### src/rtl/mc_datapath_pkg.sv
// Shared definitions for the multi-cycle integer datapath.
// Latency: n/a (types and constants only).
// Backpressure: n/a.
package mc_datapath_pkg;

  // Opcodes (IR[31:27])
  localparam logic [4:0] OP_ADD  = 5'h01;
  localparam logic [4:0] OP_AND  = 5'h02;
  localparam logic [4:0] OP_MOV  = 5'h03;
  localparam logic [4:0] OP_LDW  = 5'h04;
  localparam logic [4:0] OP_STW  = 5'h05;
  localparam logic [4:0] OP_BR   = 5'h06;
  localparam logic [4:0] OP_JMP  = 5'h07;
  localparam logic [4:0] OP_JSR  = 5'h08;
  localparam logic [4:0] OP_JSRR = 5'h09;

  typedef enum logic [2:0] {
    IDLE, FETCH, DECODE, EXEC, MEM, WB, HALT
  } state_t;

  // Instruction field bit positions
  localparam int IR_OP_MSB   = 31;
  localparam int IR_OP_LSB   = 27;
  localparam int IR_NZP_MSB  = 26;
  localparam int IR_NZP_LSB  = 24;
  localparam int IR_IMMF     = 24;
  localparam int IR_DST_MSB  = 23;
  localparam int IR_DST_LSB  = 20;
  localparam int IR_SRC1_MSB = 19;
  localparam int IR_SRC1_LSB = 16;
  localparam int IR_SRC2_MSB = 11;
  localparam int IR_SRC2_LSB = 8;
  localparam int IR_IMM_MSB  = 15;
  localparam int IR_IMM_LSB  = 0;

  // Condition codes, ordered {p,z,n}
  localparam logic [2:0] CC_P = 3'b100;
  localparam logic [2:0] CC_Z = 3'b010;
  localparam logic [2:0] CC_N = 3'b001;

  function automatic logic is_legal(input logic [4:0] op);
    return (op >= OP_ADD) && (op <= OP_JSRR);
  endfunction

endpackage

### src/rtl/mc_regfile.sv
// Integer register file: NUM_REGS x DATA_W, two async read ports, one sync write port.
// Latency: reads combinational, write visible after the clock edge.
// Backpressure: none; out-of-range indices read 0 and drop writes.
// Ports: clk, rst_n (async active-low, clears all regs), ra1/rd1, ra2/rd2, we/wa/wd.
module mc_regfile #(
  parameter int DATA_W   = 16,
  parameter int NUM_REGS = 8
) (
  input  logic              clk,
  input  logic              rst_n,
  input  logic [3:0]        ra1,
  output logic [DATA_W-1:0] rd1,
  input  logic [3:0]        ra2,
  output logic [DATA_W-1:0] rd2,
  input  logic              we,
  input  logic [3:0]        wa,
  input  logic [DATA_W-1:0] wd
);
  localparam int         AW = (NUM_REGS > 1) ? $clog2(NUM_REGS) : 1;
  localparam logic [4:0] NR = 5'(NUM_REGS);

  logic [DATA_W-1:0] regs [NUM_REGS];

  assign rd1 = ({1'b0, ra1} < NR) ? regs[ra1[AW-1:0]] : '0;
  assign rd2 = ({1'b0, ra2} < NR) ? regs[ra2[AW-1:0]] : '0;

  always_ff @(posedge clk or negedge rst_n) begin
    if (!rst_n) begin
      for (int i = 0; i < NUM_REGS; i++) regs[i] <= '0;
    end else if (we && ({1'b0, wa} < NR)) begin
      regs[wa[AW-1:0]] <= wd;
    end
  end
endmodule

### src/rtl/mc_datapath.sv
// Multi-cycle integer datapath with external instruction/data memories on req/ack.
// Latency (zero-wait memory): ALU/branch 4 cycles, load/store 5; each wait state adds one.
// Backpressure: FETCH and MEM hold req and address/data stable until ack; lock=0 parks in IDLE after the current instruction.
// Ports: clk, rst_n; lock; imem_req/addr/ack/rdata; dmem_req/we/addr/wdata/ack/rdata;
//        pc_out, cc_out {p,z,n}, retire pulse, halted.
// Option: MC_DATAPATH_ILLEGAL_TRAP_EN traps illegal opcodes in HALT; otherwise they retire as NOPs.
module mc_datapath
  import mc_datapath_pkg::*;
#(
  parameter int DATA_W   = 16,
  parameter int NUM_REGS = 8,
  parameter int PC_W     = 16,
  parameter int LINK_REG = 7
) (
  input  logic              clk,
  input  logic              rst_n,
  input  logic              lock,
  output logic              imem_req,
  output logic [PC_W-1:0]   imem_addr,
  input  logic              imem_ack,
  input  logic [31:0]       imem_rdata,
  output logic              dmem_req,
  output logic              dmem_we,
  output logic [DATA_W-1:0] dmem_addr,
  output logic [DATA_W-1:0] dmem_wdata,
  input  logic              dmem_ack,
  input  logic [DATA_W-1:0] dmem_rdata,
  output logic [PC_W-1:0]   pc_out,
  output logic [2:0]        cc_out,
  output logic              retire,
  output logic              halted
);
  state_t            state, state_nxt;
  logic [31:0]       ir;
  logic [PC_W-1:0]   pc, next_pc_q, next_pc, pc_plus4, rel_target;
  logic [2:0]        cc, cc_new;
  logic [DATA_W-1:0] src1_q, src2_q, res_q, maddr_q;
  logic [DATA_W-1:0] rd1, rd2, imm_dw, opb, alu_res;
  logic signed [15:0] imm_s;
  logic [4:0]        op;
  logic [3:0]        dst_idx, src1_idx, src2_idx, rf_ra2, rf_wa;
  logic              is_mem, is_link, sets_cc, rf_we;

  assign op       = ir[IR_OP_MSB:IR_OP_LSB];
  assign dst_idx  = ir[IR_DST_MSB:IR_DST_LSB];
  assign src1_idx = ir[IR_SRC1_MSB:IR_SRC1_LSB];
  assign src2_idx = ir[IR_SRC2_MSB:IR_SRC2_LSB];
  assign imm_s    = ir[IR_IMM_MSB:IR_IMM_LSB];
  // Signed size casts sign-extend or truncate to the target width.
  assign imm_dw     = DATA_W'(imm_s);
  assign pc_plus4   = pc + PC_W'(4);
  assign rel_target = pc_plus4 + (PC_W'(imm_s) << 2);
  assign opb        = ir[IR_IMMF] ? imm_dw : src2_q;

  assign is_mem  = (op == OP_LDW) || (op == OP_STW);
  assign is_link = (op == OP_JSR) || (op == OP_JSRR);
  assign sets_cc = (op == OP_ADD) || (op == OP_AND) || (op == OP_MOV) || (op == OP_LDW);

  // Port 2 reads src2 in DECODE and the store-data register in MEM; registers
  // only change in WB, so the store data stays stable across wait states.
  assign rf_ra2 = (state == MEM) ? dst_idx : src2_idx;
  assign rf_we  = (state == WB) && (sets_cc || is_link);
  assign rf_wa  = is_link ? 4'(LINK_REG) : dst_idx;

  mc_regfile #(.DATA_W(DATA_W), .NUM_REGS(NUM_REGS)) u_rf (
    .clk(clk), .rst_n(rst_n),
    .ra1(src1_idx), .rd1(rd1),
    .ra2(rf_ra2),   .rd2(rd2),
    .we(rf_we), .wa(rf_wa), .wd(res_q)
  );

  always_comb begin
    alu_res = '0;
    next_pc = pc_plus4;
    case (op)
      OP_ADD:  alu_res = src1_q + opb;
      OP_AND:  alu_res = src1_q & opb;
      OP_MOV:  alu_res = opb;
      OP_BR:   if (|(ir[IR_NZP_MSB:IR_NZP_LSB] & cc)) next_pc = rel_target;
      OP_JMP:  next_pc = PC_W'(src1_q);
      OP_JSR:  begin alu_res = DATA_W'(pc_plus4); next_pc = rel_target;    end
      OP_JSRR: begin alu_res = DATA_W'(pc_plus4); next_pc = PC_W'(src1_q); end
      default: ;
    endcase
  end

  assign cc_new = res_q[DATA_W-1] ? CC_N : ((res_q == '0) ? CC_Z : CC_P);

  always_comb begin
    state_nxt = state;
    case (state)
      IDLE:   if (lock) state_nxt = FETCH;
      FETCH:  if (imem_ack) state_nxt = DECODE;
      DECODE: state_nxt = EXEC;
      EXEC: begin
        state_nxt = is_mem ? MEM : WB;
`ifdef MC_DATAPATH_ILLEGAL_TRAP_EN
        if (!is_legal(op)) state_nxt = HALT;
`endif
      end
      MEM:    if (dmem_ack) state_nxt = WB;
      WB:     state_nxt = lock ? FETCH : IDLE;
      HALT:   state_nxt = HALT;
      default: state_nxt = IDLE;
    endcase
  end

  always_ff @(posedge clk or negedge rst_n) begin
    if (!rst_n) state <= IDLE;
    else        state <= state_nxt;
  end

  always_ff @(posedge clk or negedge rst_n) begin
    if (!rst_n) begin
      pc        <= '0;
      ir        <= '0;
      cc        <= CC_Z;
      src1_q    <= '0;
      src2_q    <= '0;
      res_q     <= '0;
      maddr_q   <= '0;
      next_pc_q <= '0;
    end else begin
      case (state)
        FETCH:  if (imem_ack) ir <= imem_rdata;
        DECODE: begin src1_q <= rd1; src2_q <= rd2; end
        EXEC: begin
          res_q     <= alu_res;
          maddr_q   <= src1_q + imm_dw;
          next_pc_q <= next_pc;
        end
        MEM:    if (dmem_ack && !dmem_we) res_q <= dmem_rdata;
        WB: begin
          pc <= next_pc_q;
          if (sets_cc) cc <= cc_new;
        end
        default: ;
      endcase
    end
  end

  assign imem_req   = (state == FETCH);
  assign imem_addr  = pc;
  assign dmem_req   = (state == MEM);
  assign dmem_we    = (state == MEM) && (op == OP_STW);
  assign dmem_addr  = (state == MEM) ? maddr_q : '0;
  assign dmem_wdata = (state == MEM) ? rd2 : '0;
  assign pc_out     = pc;
  assign cc_out     = cc;
  assign retire     = (state == WB);
`ifdef MC_DATAPATH_ILLEGAL_TRAP_EN
  assign halted     = (state == HALT);
`else
  assign halted     = 1'b0;
`endif
endmodule
### config.mk
export PLATFORM = ihp-sg13g2
export DESIGN_NAME = mc_datapath
export DESIGN_NICKNAME = d
export VERILOG_FILES = /design/src/rtl/mc_datapath_pkg.sv /design/src/rtl/mc_regfile.sv /design/src/rtl/mc_datapath.sv
export SDC_FILE = /design/constraint.sdc
export NUM_CORES = 1
export LEC_CHECK = 0
export BUFFER_PORTS_ARGS = -buffer_cell sg13g2_buf_1
export CAP_MARGIN = 20
export CELL_PAD_IN_SITES_DETAIL_PLACEMENT = 1
export CELL_PAD_IN_SITES_GLOBAL_PLACEMENT = 2
export CORE_ASPECT_RATIO = 0.6
export CORE_MARGIN = 20
export CORE_UTILIZATION = 46
export CTS_CLUSTER_DIAMETER = 40
export DETAILED_ROUTE_END_ITERATION = 8
export GPL_ROUTABILITY_DRIVEN = 0
export PLACE_DENSITY = 0.94
export SYNTH_ARGS = -nofsm -noshare
export SYNTH_HDL_FRONTEND = slang
export SYNTH_SLANG_ARGS = --single-unit
export TNS_END_PERCENT = 50
### constraint.sdc
create_clock -name clk -period 7.1 [get_ports clk]
set_clock_uncertainty 0.15 [all_clocks]
set_input_delay 1.065 -clock clk [delete_from_list [all_inputs] [get_ports clk]]
set_output_delay 1.065 -clock clk [all_outputs]
set_load 0.02 [all_outputs]
==> impl_metrics.json, run 1 <==
{
  "pwr-share-clk_pct": 27.3,
  "max_fanout_violation_count": 0,
  "hold_path_class": "reg -> reg",
  "cp_max_fo": 8,
  "drt-wirelength-per-cell_microns": 41.0,
  "wl_metal2_mm": 35.6,
  "timing.setup.critical_path_class": "reg -> out",
  "routed.top_layer": "Metal5",
  "die_y_microns": 237,
  "finalPower_uw": 6810,
  "gr-usage-all-layers_pct": 10.7,
  "syn_nets": 1636,
  "clk-insertion-delay-late_ps": 280,
  "nNetsFinal": 1774,
  "timing.rr.end": "next_pc_q[15]",
  "final_antenna_net_count": 0,
  "diodes": 0,
  "worst_ep_required_time_ps": 5880,
  "die-area_sq_mm": 0.0869,
  "syn-cell-area_sq_mm": 0.0296,
  "cts_inserted_buffers": 51,
  "routed-wl-metal3_mm": 34.4,
  "power.ir.vdd_worst_uv": 2500,
  "final.min_clock_period_ps": 4270,
  "postLayoutSetupSlackWorst_ps": 2830,
  "r2r_setup_slack_ps": 4090,
  "areaGrowthSynthToFinish_pct": 9.59,
  "power.internal_uw": 4850,
  "swShare_pct": 28.7,
  "power.sequential.fraction_pct": 40.4,
  "post_route_cells_drive_above_1_share_pct": 5.08,
  "rsz0062_at_grt": "no",
  "end_kind": "primary output",
  "tritoncts": "done",
  "core_area_sq_mm": 0.0631,
  "seq_area_frac_synth_pct": 43.4,
  "logic_depth_of_the_worst_register_to_register_path": 13,
  "postCtsHoldBufs": 0,
  "layout.cells.most_common_list": "sg13g2_buf_1 (306), sg13g2_dfrbpq_1 (262), sg13g2_mux2_1 (235), sg13g2_o21ai_1 (120), sg13g2_nand2_1 (118)",
  "core.rowCount": 51,
  "clockRootBuffer": "sg13g2_buf_16",
  "end_point_of_the_most_critical_hold_path": "maddr_q[7]",
  "number_of_flip_flops_and_latches_in_the_synthesized_netlist": 262,
  "post-place-ws_ps": 3180,
  "maxSlewHeadroom_pct": 66.7,
  "grt_max_degree": 9,
  "fmax_mhz": 234,
  "h_tree_levels": 3,
  "portBuffers": 123,
  "crit_arrival_ps": 3060,
  "effective_utilization_at_floorplan_pct": 46.9,
  "leakagePower_uw": 1.97,
  "die_x_microns": 368,
  "first_pass_grt_wire_length_mm": 107,
  "detail_route.drc_violations": 0,
  "drt_first_pass_iters": 5,
  "synth_cells": 1583,
  "synth-warning-count": 1,
  "max_cap_violations": 0,
  "cts.sinks": 262,
  "initial_antenna_violation_count": 0,
  "final-setup-viol-count": 0,
  "final-hold-violation-count": 0,
  "bufs_on_longest_clock_path": 3,
  "first_iter_violations": 646,
  "power_density_mw_per_mm2": 210,
  "clkTransAtPathRegs_ps": 20,
  "pin_slew_with_the_least_headroom_to_its_limit_ps": 834,
  "startpoint": "state[2]",
  "r2r_start": "ir[0]",
  "finalSetupTns_ps": 0,
  "num_tap_cells": 0,
  "ios": 125,
  "post_cts.repair.setup_buffers": 0,
  "filler_instances": 3957,
  "yosys.cell_types.count": 41,
  "routed-via-count": 12500,
  "total_length_of_routed_metal4_wires_mm": 1.79,
  "globalRoute.totalOverflow": 0,
  "average_size_of_a_mapped_cell_sq_um": 18.7,
  "finalCoreUtilization_pct": 51.4,
  "final.period_utilization_pct": 60.2,
  "drv_slew": 0,
  "layout.cells.most_common": "sg13g2_buf_1",
  "worst_hold_path_stage_count": 2,
  "cts_resized": 0,
  "commonest_register_cell_after_synthesis": "sg13g2_dfrbpq_1",
  "detailed_place_hpwl_mm": 55.4,
  "net-switching-power_uw": 1960,
  "share_comb_of_total_power_pct": 32.2,
  "min_from": "maddr_q[7]",
  "run_status": "completed",
  "drt-total-wl_mm": 71.9,
  "grt_pass1_vias": 13400,
  "via_per_inst": 7.12,
  "crit_path_start_kind": "flop"
}
## stage by stage
stage / instances / instance area (sq um) / hold slack (ps)
after global placement: 1668 / 29500 / 124
after global routing: 1751 / 32400 / 153
final: 1751 / 32400 / 135
after detailed placement: 1668 / 29500 / 128
after CTS: 1751 / 32400 / 135
after floorplan: 1583 / 29600 / 110
## state kept, by name, indices dropped and copies added (netlist names)
register and cells:
cc_out 3, res_q 16, maddr_q 16, src1_q 16, next_pc_q 16, imem_addr 16
u_rf.regs 128, ir 32, state 3, src2_q 16
## cell type report
type,instances,area (sq um),area share (%)
flip-flops and latches,262,12800,39.6
tie cells,1,7.26,0.0224
inverters,60,337,1.04
clock buffers,65,2860,8.82
clock inverters,18,120,0.369
multi-input cells,1039,14100,43.3
repair buffers,306,2220,6.84
## worst max-delay path, stage by stage (launching register included)
cell	delay (ps)
sg13g2_dfrbpq_1	210
sg13g2_inv_1	100
sg13g2_nor2_1	70
sg13g2_nand2b_1	90
sg13g2_inv_1	100
sg13g2_o21ai_1	660
sg13g2_buf_1	470
sg13g2_buf_1	350
sg13g2_mux4_1	330
sg13g2_mux2_1	120
sg13g2_nand2_1	60
sg13g2_nor2_1	60
sg13g2_buf_1	130
## power groups by stage
stage	clock network, uW	logic, uW	registers [uW]
CTS	1860	2180	2750
global placement	0	2090	2750
finish	1860	2200	2750
detailed placement	0	2160	2760
global route	1930	2350	2790
floorplan	0	1910	2590
## logic make-up (layout without fill, tap and decap cells)
logic type             Yosys count  in the layout  synth area share (%)
AND/OR/NAND/NOR                389            389                  11.4
other                            1              1                0.0245
XOR/XNOR                        92             92                  4.51
AO/OA/AOI/OAI                  259            259                  8.93
multiplexers                   299            299                  22.6
flip-flops                     262            262                  43.4
buffers and inverters          281            449                  9.12
## layer usage
layer | global-route usage, % | vias to the layer above
Metal2 | 25.0 | 6083
Metal3 | 18.4 | 291
Metal5 | 0 | -
Metal1 | - | 6082
Metal4 | 0.170 | 6
## synth_stat cells (13+ instances only)
| cell | count | share of area (%) |
|---|---|---|
| sg13g2_nor2_1 | 93 | 2.3 |
| sg13g2_inv_1 | 56 | 1.0 |
| sg13g2_a21o_1 | 16 | 0.69 |
| sg13g2_or2_1 | 13 | 0.40 |
| sg13g2_nand2_1 | 118 | 2.9 |
| sg13g2_nor4_1 | 18 | 0.66 |
| sg13g2_buf_8 | 27 | 2.2 |
| sg13g2_a221oi_1 | 28 | 1.4 |
| sg13g2_a22oi_1 | 41 | 1.5 |
| sg13g2_nor3_1 | 21 | 0.64 |
| sg13g2_xor2_1 | 21 | 1.0 |
| sg13g2_mux2_1 | 235 | 14 |
| sg13g2_and2_1 | 39 | 1.2 |
| sg13g2_xnor2_1 | 71 | 3.5 |
| sg13g2_buf_2 | 30 | 0.92 |
| sg13g2_o21ai_1 | 120 | 3.7 |
| sg13g2_mux4_1 | 64 | 8.2 |
| sg13g2_dfrbpq_1 | 262 | 43 |
| sg13g2_buf_1 | 149 | 3.7 |
| sg13g2_nand3_1 | 23 | 0.70 |
| sg13g2_a21oi_1 | 52 | 1.6 |
## worst max path at each step
stage	slack [ps]	to	depth (start not counted)
final	2830	dmem_wdata[1]	12
after detailed placement	3180	dmem_wdata[15]	12
after floorplan	4270	dmem_wdata[10]	14
after CTS	2800	dmem_wdata[1]	12
after global routing	2570	dmem_wdata[1]	12
after global placement	3350	dmem_wdata[15]	12
No activity file was read; power rests on OpenSTA's default activity.
==> run 2: changes to the inputs <==
ABC_AREA = 1   (was unset)
CORE_UTILIZATION = 35   (was 46)
PLACE_DENSITY = 0.85   (was 0.94)
clock period = 3.7 ns   (was 7.1 ns; I/O delays follow)
==> impl_metrics.json, run 2 <==
{
  "core_area_sq_mm": 0.0788,
  "globalRoute.totalOverflow": 0,
  "crit_arrival_ps": 2650,
  "syn-cell-area_sq_mm": 0.0282,
  "clk-insertion-delay-late_ps": 280,
  "largest_reg_flops": 128,
  "final-setup-viol-count": 0,
  "synth_area_leaders": "sg13g2_dfrbpq_1 (46%), sg13g2_o21ai_1 (11%), sg13g2_nand2_1 (8.2%), sg13g2_a21oi_1 (7.4%), sg13g2_nand3_1 (4.6%)",
  "via_per_inst": 6.47,
  "drt_first_pass_iters": 5,
  "commonest_register_cell_after_synthesis": "sg13g2_dfrbpq_1",
  "grt_pass1_vias": 16200,
  "worst_ep_required_time_ps": 2990,
  "nNetsFinal": 2360,
  "yosys.cell_types.count": 33,
  "leakagePower_uw": 2.85,
  "net-switching-power_uw": 4730,
  "final-hold-violation-count": 0,
  "yosys.area_share.simple_pct": 21.1,
  "swShare_pct": 35.1,
  "effective_utilization_at_floorplan_pct": 35.7,
  "r2r_start": "ir[24]",
  "drt-total-wl_mm": 80.1,
  "end_point_of_the_most_critical_hold_path": "u_rf.regs[122]",
  "core.rowCount": 57,
  "final.period_utilization_pct": 90.6,
  "cts_inserted_buffers": 51,
  "grt_max_degree": 9,
  "cts_resized": 0,
  "post_synth_mux_area_share_pct": 0.580,
  "critical-path-slowest-cell": "sg13g2_o21ai_1",
  "layout.cells.most_common_list": "sg13g2_o21ai_1 (350), sg13g2_buf_1 (346), sg13g2_nand2_1 (318), sg13g2_dfrbpq_1 (262), sg13g2_inv_1 (249)",
  "cell_types_with_the_highest_counts_after_synthesis": "sg13g2_o21ai_1 (350), sg13g2_nand2_1 (318), sg13g2_dfrbpq_1 (262)",
  "synth_comb_area_leader": "simple AND/OR/NAND/NOR gates",
  "power_density_mw_per_mm2": 418,
  "number_of_flip_flops_and_latches_in_the_synthesized_netlist": 262,
  "num_tap_cells": 0,
  "critical_path.max_stage_delay_ps": 370,
  "worst_hold_path_stage_count": 2,
  "clockRootBuffer": "sg13g2_buf_16",
  "final_antenna_net_count": 0,
  "die_y_microns": 260,
  "regMostFlops": "u_rf.regs",
  "crit_path_start_kind": "flop",
  "cp_max_fo": 8,
  "yosysTopAreaCell": "sg13g2_dfrbpq_1",
  "ios": 125,
  "diodes": 0,
  "final.min_clock_period_ps": 3350,
  "drt-wirelength-per-cell_microns": 34.3,
  "rsz0062_at_grt": "no",
  "average_size_of_a_mapped_cell_sq_um": 13.6,
  "pin_slew_with_the_least_headroom_to_its_limit_ps": 677,
  "cts.sinks": 262,
  "synth_xor_xnor_area_share_pct": 1.75,
  "pwr-share-clk_pct": 26.1,
  "dominant_delay_contributor_by_cell_family_on_the_critical_path": "buffers and inverters",
  "gr-usage-all-layers_pct": 9.72,
  "yosys.cell_count.top_type": "sg13g2_o21ai_1",
  "first_iter_violations": 816,
  "numPlacedInstances": 2254,
  "finalSetupTns_ps": 0,
  "synth_cells": 2077,
  "timing.setup.critical_path_class": "reg -> out",
  "max_cap_violations": 0,
  "die_x_microns": 406,
  "bufs_on_longest_clock_path": 3,
  "power.sequential.fraction_pct": 38.9,
  "cp_cell_sequence": "nor2_1 > nand2_1 > o21ai_1 > inv_1 > buf_1 > buf_1 > a21oi_1 > o21ai_1 > a21oi_1 > a21oi_1 > nor3_1 > buf_1",
  "layoutNonFillerInstCount": 2338,
  "r2r_setup_slack_ps": 870,
  "syn_nets": 2130,
  "drv_slew": 0,
  "end_kind": "primary output",
  "share_comb_of_total_power_pct": 35.1,
  "h_tree_levels": 3,
  "initial_antenna_violation_count": 0,
  "synth_compound_gate_area_share_pct": 20.8,
  "postCtsHoldBufs": 0,
  "detail_route.drc_violations": 0,
  "detailed_place_hpwl_mm": 63.9,
  "min_from": "u_rf.regs[122]",
  "tritoncts": "done",
  "post_cts.repair.setup_buffers": 0,
  "die-area_sq_mm": 0.105,
  "post_route_cells_drive_above_1_share_pct": 5.47,
  "power.ir.vdd_worst_uv": 14200,
  "run_status": "completed",
  "logic_depth_of_the_worst_register_to_register_path": 23,
  "synth-warning-count": 1,
  "clkTransAtPathRegs_ps": 20,
  "max_fanout_violation_count": 0,
  "power.internal_uw": 8730,
  "largestRegisters": "u_rf.regs x128, ir x32",
  "yosys.area.top_type_share_pct": 45.6,
  "hold_slack_ps": 136,
  "path_buf_inv": 4,
  "maxSlewHeadroom_pct": 73.0,
  "routed-via-count": 15100,
  "portBuffers": 123,
  "fmax_mhz": 298,
  "seq_area_frac_synth_pct": 45.6,
  "first_pass_grt_wire_length_mm": 120,
  "areaGrowthSynthToFinish_pct": 14.3,
  "timing.rr.end": "res_q[14]",
  "layout.cells.most_common": "sg13g2_o21ai_1",
  "hold_path_class": "reg -> reg"
}
run 2: final cells by class:
class / instances / area [sq um]
clock buffers: 63 / 2770
inverters: 242 / 1350
clock inverters: 21 / 149
flip-flops and latches: 262 / 12800
fillers: 5735 / 46600
multi-input cells: 1393 / 12500
tie cells: 1 / 7.26
repair buffers: 356 / 2610
run 2: per-layer routing:
metal	routed length, microns	share of wire, %	up-vias	global-route usage, %
Metal1	-	-	7531	-
Metal2	37300	47	7256	21.0
Metal4	2200	2.7	12	0.119
Metal5	117	0.15	-	0
Metal3	40500	51	336	17.9
run 2: kinds of logic (layout without fill, tap and decap cells):
logic type,after synthesis,in the layout
compound gates,627,627
xor+xnor,34,34
buf+inv,421,682
flops,262,262
mux,9,9
other cells,1,1
simple gates,723,723
run 2: worst max path at each step:
| stage | start | endpoint | slack (ps) | cells after the start |
|---|---|---|---|---|
| 2_1_floorplan | imem_addr[2] | next_pc_q[15] | 1540 | 26 |
| 3_3_place_gp | state[1] | dmem_wdata[10] | 790 | 12 |
| 3_5_place_dp | state[1] | dmem_wdata[10] | 620 | 12 |
| 4_1_cts | state[1] | dmem_wdata[10] | 280 | 12 |
| 5_1_grt | state[1] | dmem_wdata[10] | 8 | 12 |
| 6_report | state[1] | dmem_wdata[10] | 350 | 12 |
run 2: worst reg2reg max path, stage delays in order (launching register included):
cell and delay [ps]:
sg13g2_dfrbpq_1 250, sg13g2_buf_1 290, sg13g2_inv_16 70, sg13g2_nor2_2 50, sg13g2_nor3_2 170, sg13g2_a21oi_2 150, sg13g2_nand2_2 70, sg13g2_nand3_1 130
sg13g2_nand3_1 110, sg13g2_nand3_1 140, sg13g2_nand2_1 70, sg13g2_nand2_2 60, sg13g2_nand3_1 60, sg13g2_nand3_1 110, sg13g2_nand2_1 90, sg13g2_nand3_1 120
sg13g2_nand2_2 60, sg13g2_nand3_1 140, sg13g2_nand2_2 60, sg13g2_nand3_1 80, sg13g2_nand3_1 60, sg13g2_nand2_1 100, sg13g2_nand2_1 60, sg13g2_nand2_1 50
run 2: through the flow:
step / power [uW] / area (sq um) / util, % / setup WS, ps
global route: 14200 / 32200 / 40.8 / 8.33
CTS: 13400 / 32200 / 40.8 / 278
finish: 13500 / 32200 / 40.8 / 348
detailed placement: 9880 / 29300 / 37.1 / 615
floorplan: 8400 / 28200 / - / 1540
global placement: 9680 / 29300 / 37.1 / 792
run 2: power by group through the flow:
stage	logic [uW]	registers (uW)	clock network, uW
3_3_place_gp	4440	5230	0
4_1_cts	4670	5230	3520
3_5_place_dp	4620	5260	0
6_report	4720	5230	3510
2_1_floorplan	3320	5070	0
5_1_grt	5250	5290	3630
==> run 3: changes to the inputs <==
--- a/config.mk
+++ b/config.mk
@@ -18,2 +18,3 @@
 export GPL_ROUTABILITY_DRIVEN = 0
+export GPL_TIMING_DRIVEN = 1
 export PLACE_DENSITY = 0.85
==> constraint.sdc (replaced) <==
create_clock -name clk -period 3.7 [get_ports clk]
set_clock_uncertainty 0.15 [all_clocks]
set_input_delay 0.925 -clock clk [delete_from_list [all_inputs] [get_ports clk]]
set_output_delay 0.925 -clock clk [all_outputs]
set_load 0.02 [all_outputs]
==> impl_metrics.json, run 3 (synthesis results as in run 2) <==
{
  "run_status": "completed",
  "globalRoute.totalOverflow": 0,
  "timing.rr.end": "res_q[14]",
  "min_from": "u_rf.regs[64]",
  "pwr-share-clk_pct": 26.3,
  "final-setup-viol-count": 0,
  "cts_inserted_buffers": 50,
  "max_fanout_violation_count": 0,
  "end_kind": "primary output",
  "bufs_on_longest_clock_path": 3,
  "nNetsFinal": 2361,
  "layout.cells.most_common": "sg13g2_o21ai_1",
  "r2r_start": "ir[24]",
  "timing.setup.critical_path_class": "reg -> out",
  "leakagePower_uw": 2.84,
  "top_usage_layer": "Metal2",
  "drv_slew": 0,
  "gr-usage-all-layers_pct": 9.72,
  "logic_depth_of_the_worst_register_to_register_path": 23,
  "worst_ep_required_time_ps": 2620,
  "routed-via-count": 15000,
  "dominant_delay_contributor_by_cell_family_on_the_critical_path": "buffers and inverters",
  "share_comb_of_total_power_pct": 35.2,
  "power_density_mw_per_mm2": 420,
  "ios": 125,
  "detail_route.drc_violations": 0,
  "initial_antenna_violation_count": 0,
  "cts.sinks": 262,
  "largestRegisters": "u_rf.regs x128, ir x32",
  "postCtsHoldBufs": 0,
  "detailed_place_hpwl_mm": 64.3,
  "core_area_sq_mm": 0.0788,
  "die_x_microns": 406,
  "net-switching-power_uw": 4740,
  "first_pass_grt_wire_length_mm": 120,
  "die-area_sq_mm": 0.105,
  "diodes": 0,
  "hold_path_class": "reg -> reg",
  "cp_cell_sequence": "nor2_1 > nand2_2 > o21ai_1 > buf_1 > buf_1 > buf_1 > buf_1 > a21oi_1 > o21ai_1 > nand2_1 > a21oi_1 > nor3_1 > buf_1",
  "maxSlewHeadroom_pct": 75.0,
  "h_tree_levels": 3,
  "tritoncts": "done",
  "clockRootBuffer": "sg13g2_buf_16",
  "drt-total-wl_mm": 80.1,
  "cp_max_fo": 8,
  "core.rowCount": 57,
  "rsz0062_at_grt": "no",
  "portBuffers": 123,
  "post_route_cells_drive_above_1_share_pct": 5.86,
  "crit_path_start_kind": "flop",
  "worst_hold_path_stage_count": 2,
  "grt_use_metal2_pct": 20.3,
  "first_iter_violations": 668,
  "grt_use_metal4_pct": 0.218,
  "r2r_setup_slack_ps": 860,
  "swShare_pct": 34.9,
  "final.period_utilization_pct": 93.7,
  "final_design_area_no_fill_sq_mm": 0.0323,
  "crit_arrival_ps": 2390,
  "die_y_microns": 260,
  "via_per_inst": 6.42,
  "path_buf_inv": 5,
  "critical_path.max_stage_delay_ps": 240,
  "end_point_of_the_most_critical_hold_path": "u_rf.regs[64]",
  "largest_reg_flops": 128,
  "finalSetupTns_ps": 0,
  "grt_pass1_vias": 16100,
  "effective_utilization_at_floorplan_pct": 35.7,
  "regMostFlops": "u_rf.regs",
  "final_antenna_net_count": 0,
  "final.min_clock_period_ps": 3470,
  "pin_slew_with_the_least_headroom_to_its_limit_ps": 628,
  "num_tap_cells": 0,
  "fmax_mhz": 288,
  "layout.cells.most_common_list": "sg13g2_o21ai_1 (350), sg13g2_buf_1 (341), sg13g2_nand2_1 (317), sg13g2_dfrbpq_1 (262), sg13g2_inv_1 (247)",
  "grt_max_degree": 9,
  "areaGrowthSynthToFinish_pct": 14.7,
  "placedInstanceArea_sq_mm": 0.0293,
  "power.internal_uw": 8830,
  "clkTransAtPathRegs_ps": 20,
  "path_common_cell": "sg13g2_buf_1",
  "power.ir.vdd_worst_uv": 16600,
  "max_cap_violations": 0,
  "final-hold-violation-count": 0,
  "metal3_usage_pct": 18.5,
  "critical-path-slowest-cell": "sg13g2_buf_1",
  "drt_first_pass_iters": 5,
  "drt-wirelength-per-cell_microns": 34.3,
  "power.sequential.fraction_pct": 38.5,
  "clk-insertion-delay-late_ps": 280
}
==> run 3: worst reg2reg max path: stages, from the launching register on <==
cell	delay, ps
sg13g2_dfrbpq_1	250
sg13g2_buf_1	290
sg13g2_inv_16	70
sg13g2_nor2_2	50
sg13g2_nor3_2	150
sg13g2_a21oi_2	130
sg13g2_nand2_2	70
sg13g2_nand3_1	120
sg13g2_nand3_1	100
sg13g2_nand3_1	130
sg13g2_nand2_1	70
sg13g2_nand2_2	60
sg13g2_nand3_1	60
sg13g2_nand3_1	120
sg13g2_nand2_1	90
sg13g2_nand3_1	150
sg13g2_nand2_2	60
sg13g2_nand3_1	140
sg13g2_nand2_2	70
sg13g2_nand3_1	90
sg13g2_nand3_1	60
sg13g2_nand2_1	130
sg13g2_nand2_1	60
sg13g2_nand2_1	50
==> run 3: timing repair <==
item / 4_1_cts / 5_1_grt
resized for setup: 0 / 1
endpoints found under the setup margin: 0 / 12
setup buffers: 0 / 2
==> run 3: routing by layer <==
layer / routed length, microns / up-vias
Metal1: - / 7554
Metal2: 36700 / 7149
Metal3: 41500 / 312
Metal4: 1910 / 4
Metal5: 57 / -
==> run 3: how the worst max path moves through the flow <==
| stage | start | endpoint | slack [ps] | depth (start not counted) |
|---|---|---|---|---|
| finish | state[1] | dmem_wdata[10] | 230 | 13 |
| global route | state[1] | dmem_wdata[7] | 30 | 10 |
| CTS | state[1] | dmem_wdata[9] | 50 | 14 |
| detailed placement | state[1] | dmem_wdata[9] | 440 | 14 |
| global placement | state[1] | dmem_wdata[9] | 490 | 14 |
| floorplan | state[1] | dmem_wdata[10] | 1190 | 11 |
==> run 3: power by group through the flow <==
| stage | clock (uW) | combinational (uW) | sequential (uW) |
|---|---|---|---|
| after floorplan | 0 | 3320 | 5070 |
| after global placement | 0 | 4480 | 5230 |
| after detailed placement | 0 | 4670 | 5250 |
| after CTS | 3570 | 4710 | 5230 |
| after global routing | 3680 | 5290 | 5290 |
| final | 3570 | 4780 | 5230 |
==> run 3: final cells by class <==
class / count / area [sq um]
inverter: 242 / 1350
fill: 5739 / 46500
sequential: 262 / 12800
clock inverter: 16 / 105
timing repair buffer: 358 / 2660
tie: 1 / 7.26
clock buffer: 67 / 2860
multi-input combinational: 1393 / 12500
==> run 3: per-stage QoR <==
stage	power, uW	util (%)	hold WS [ps]	setup WS (ps)	instances
CTS	13500	40.9	138	45.9	2337
detailed placement	9920	37.2	131	441	2254
global route	14300	41.0	152	31.5	2339
floorplan	8400	-	118	1190	2077
finish	13600	41.0	137	233	2339
global placement	9710	37.2	129	493	2254
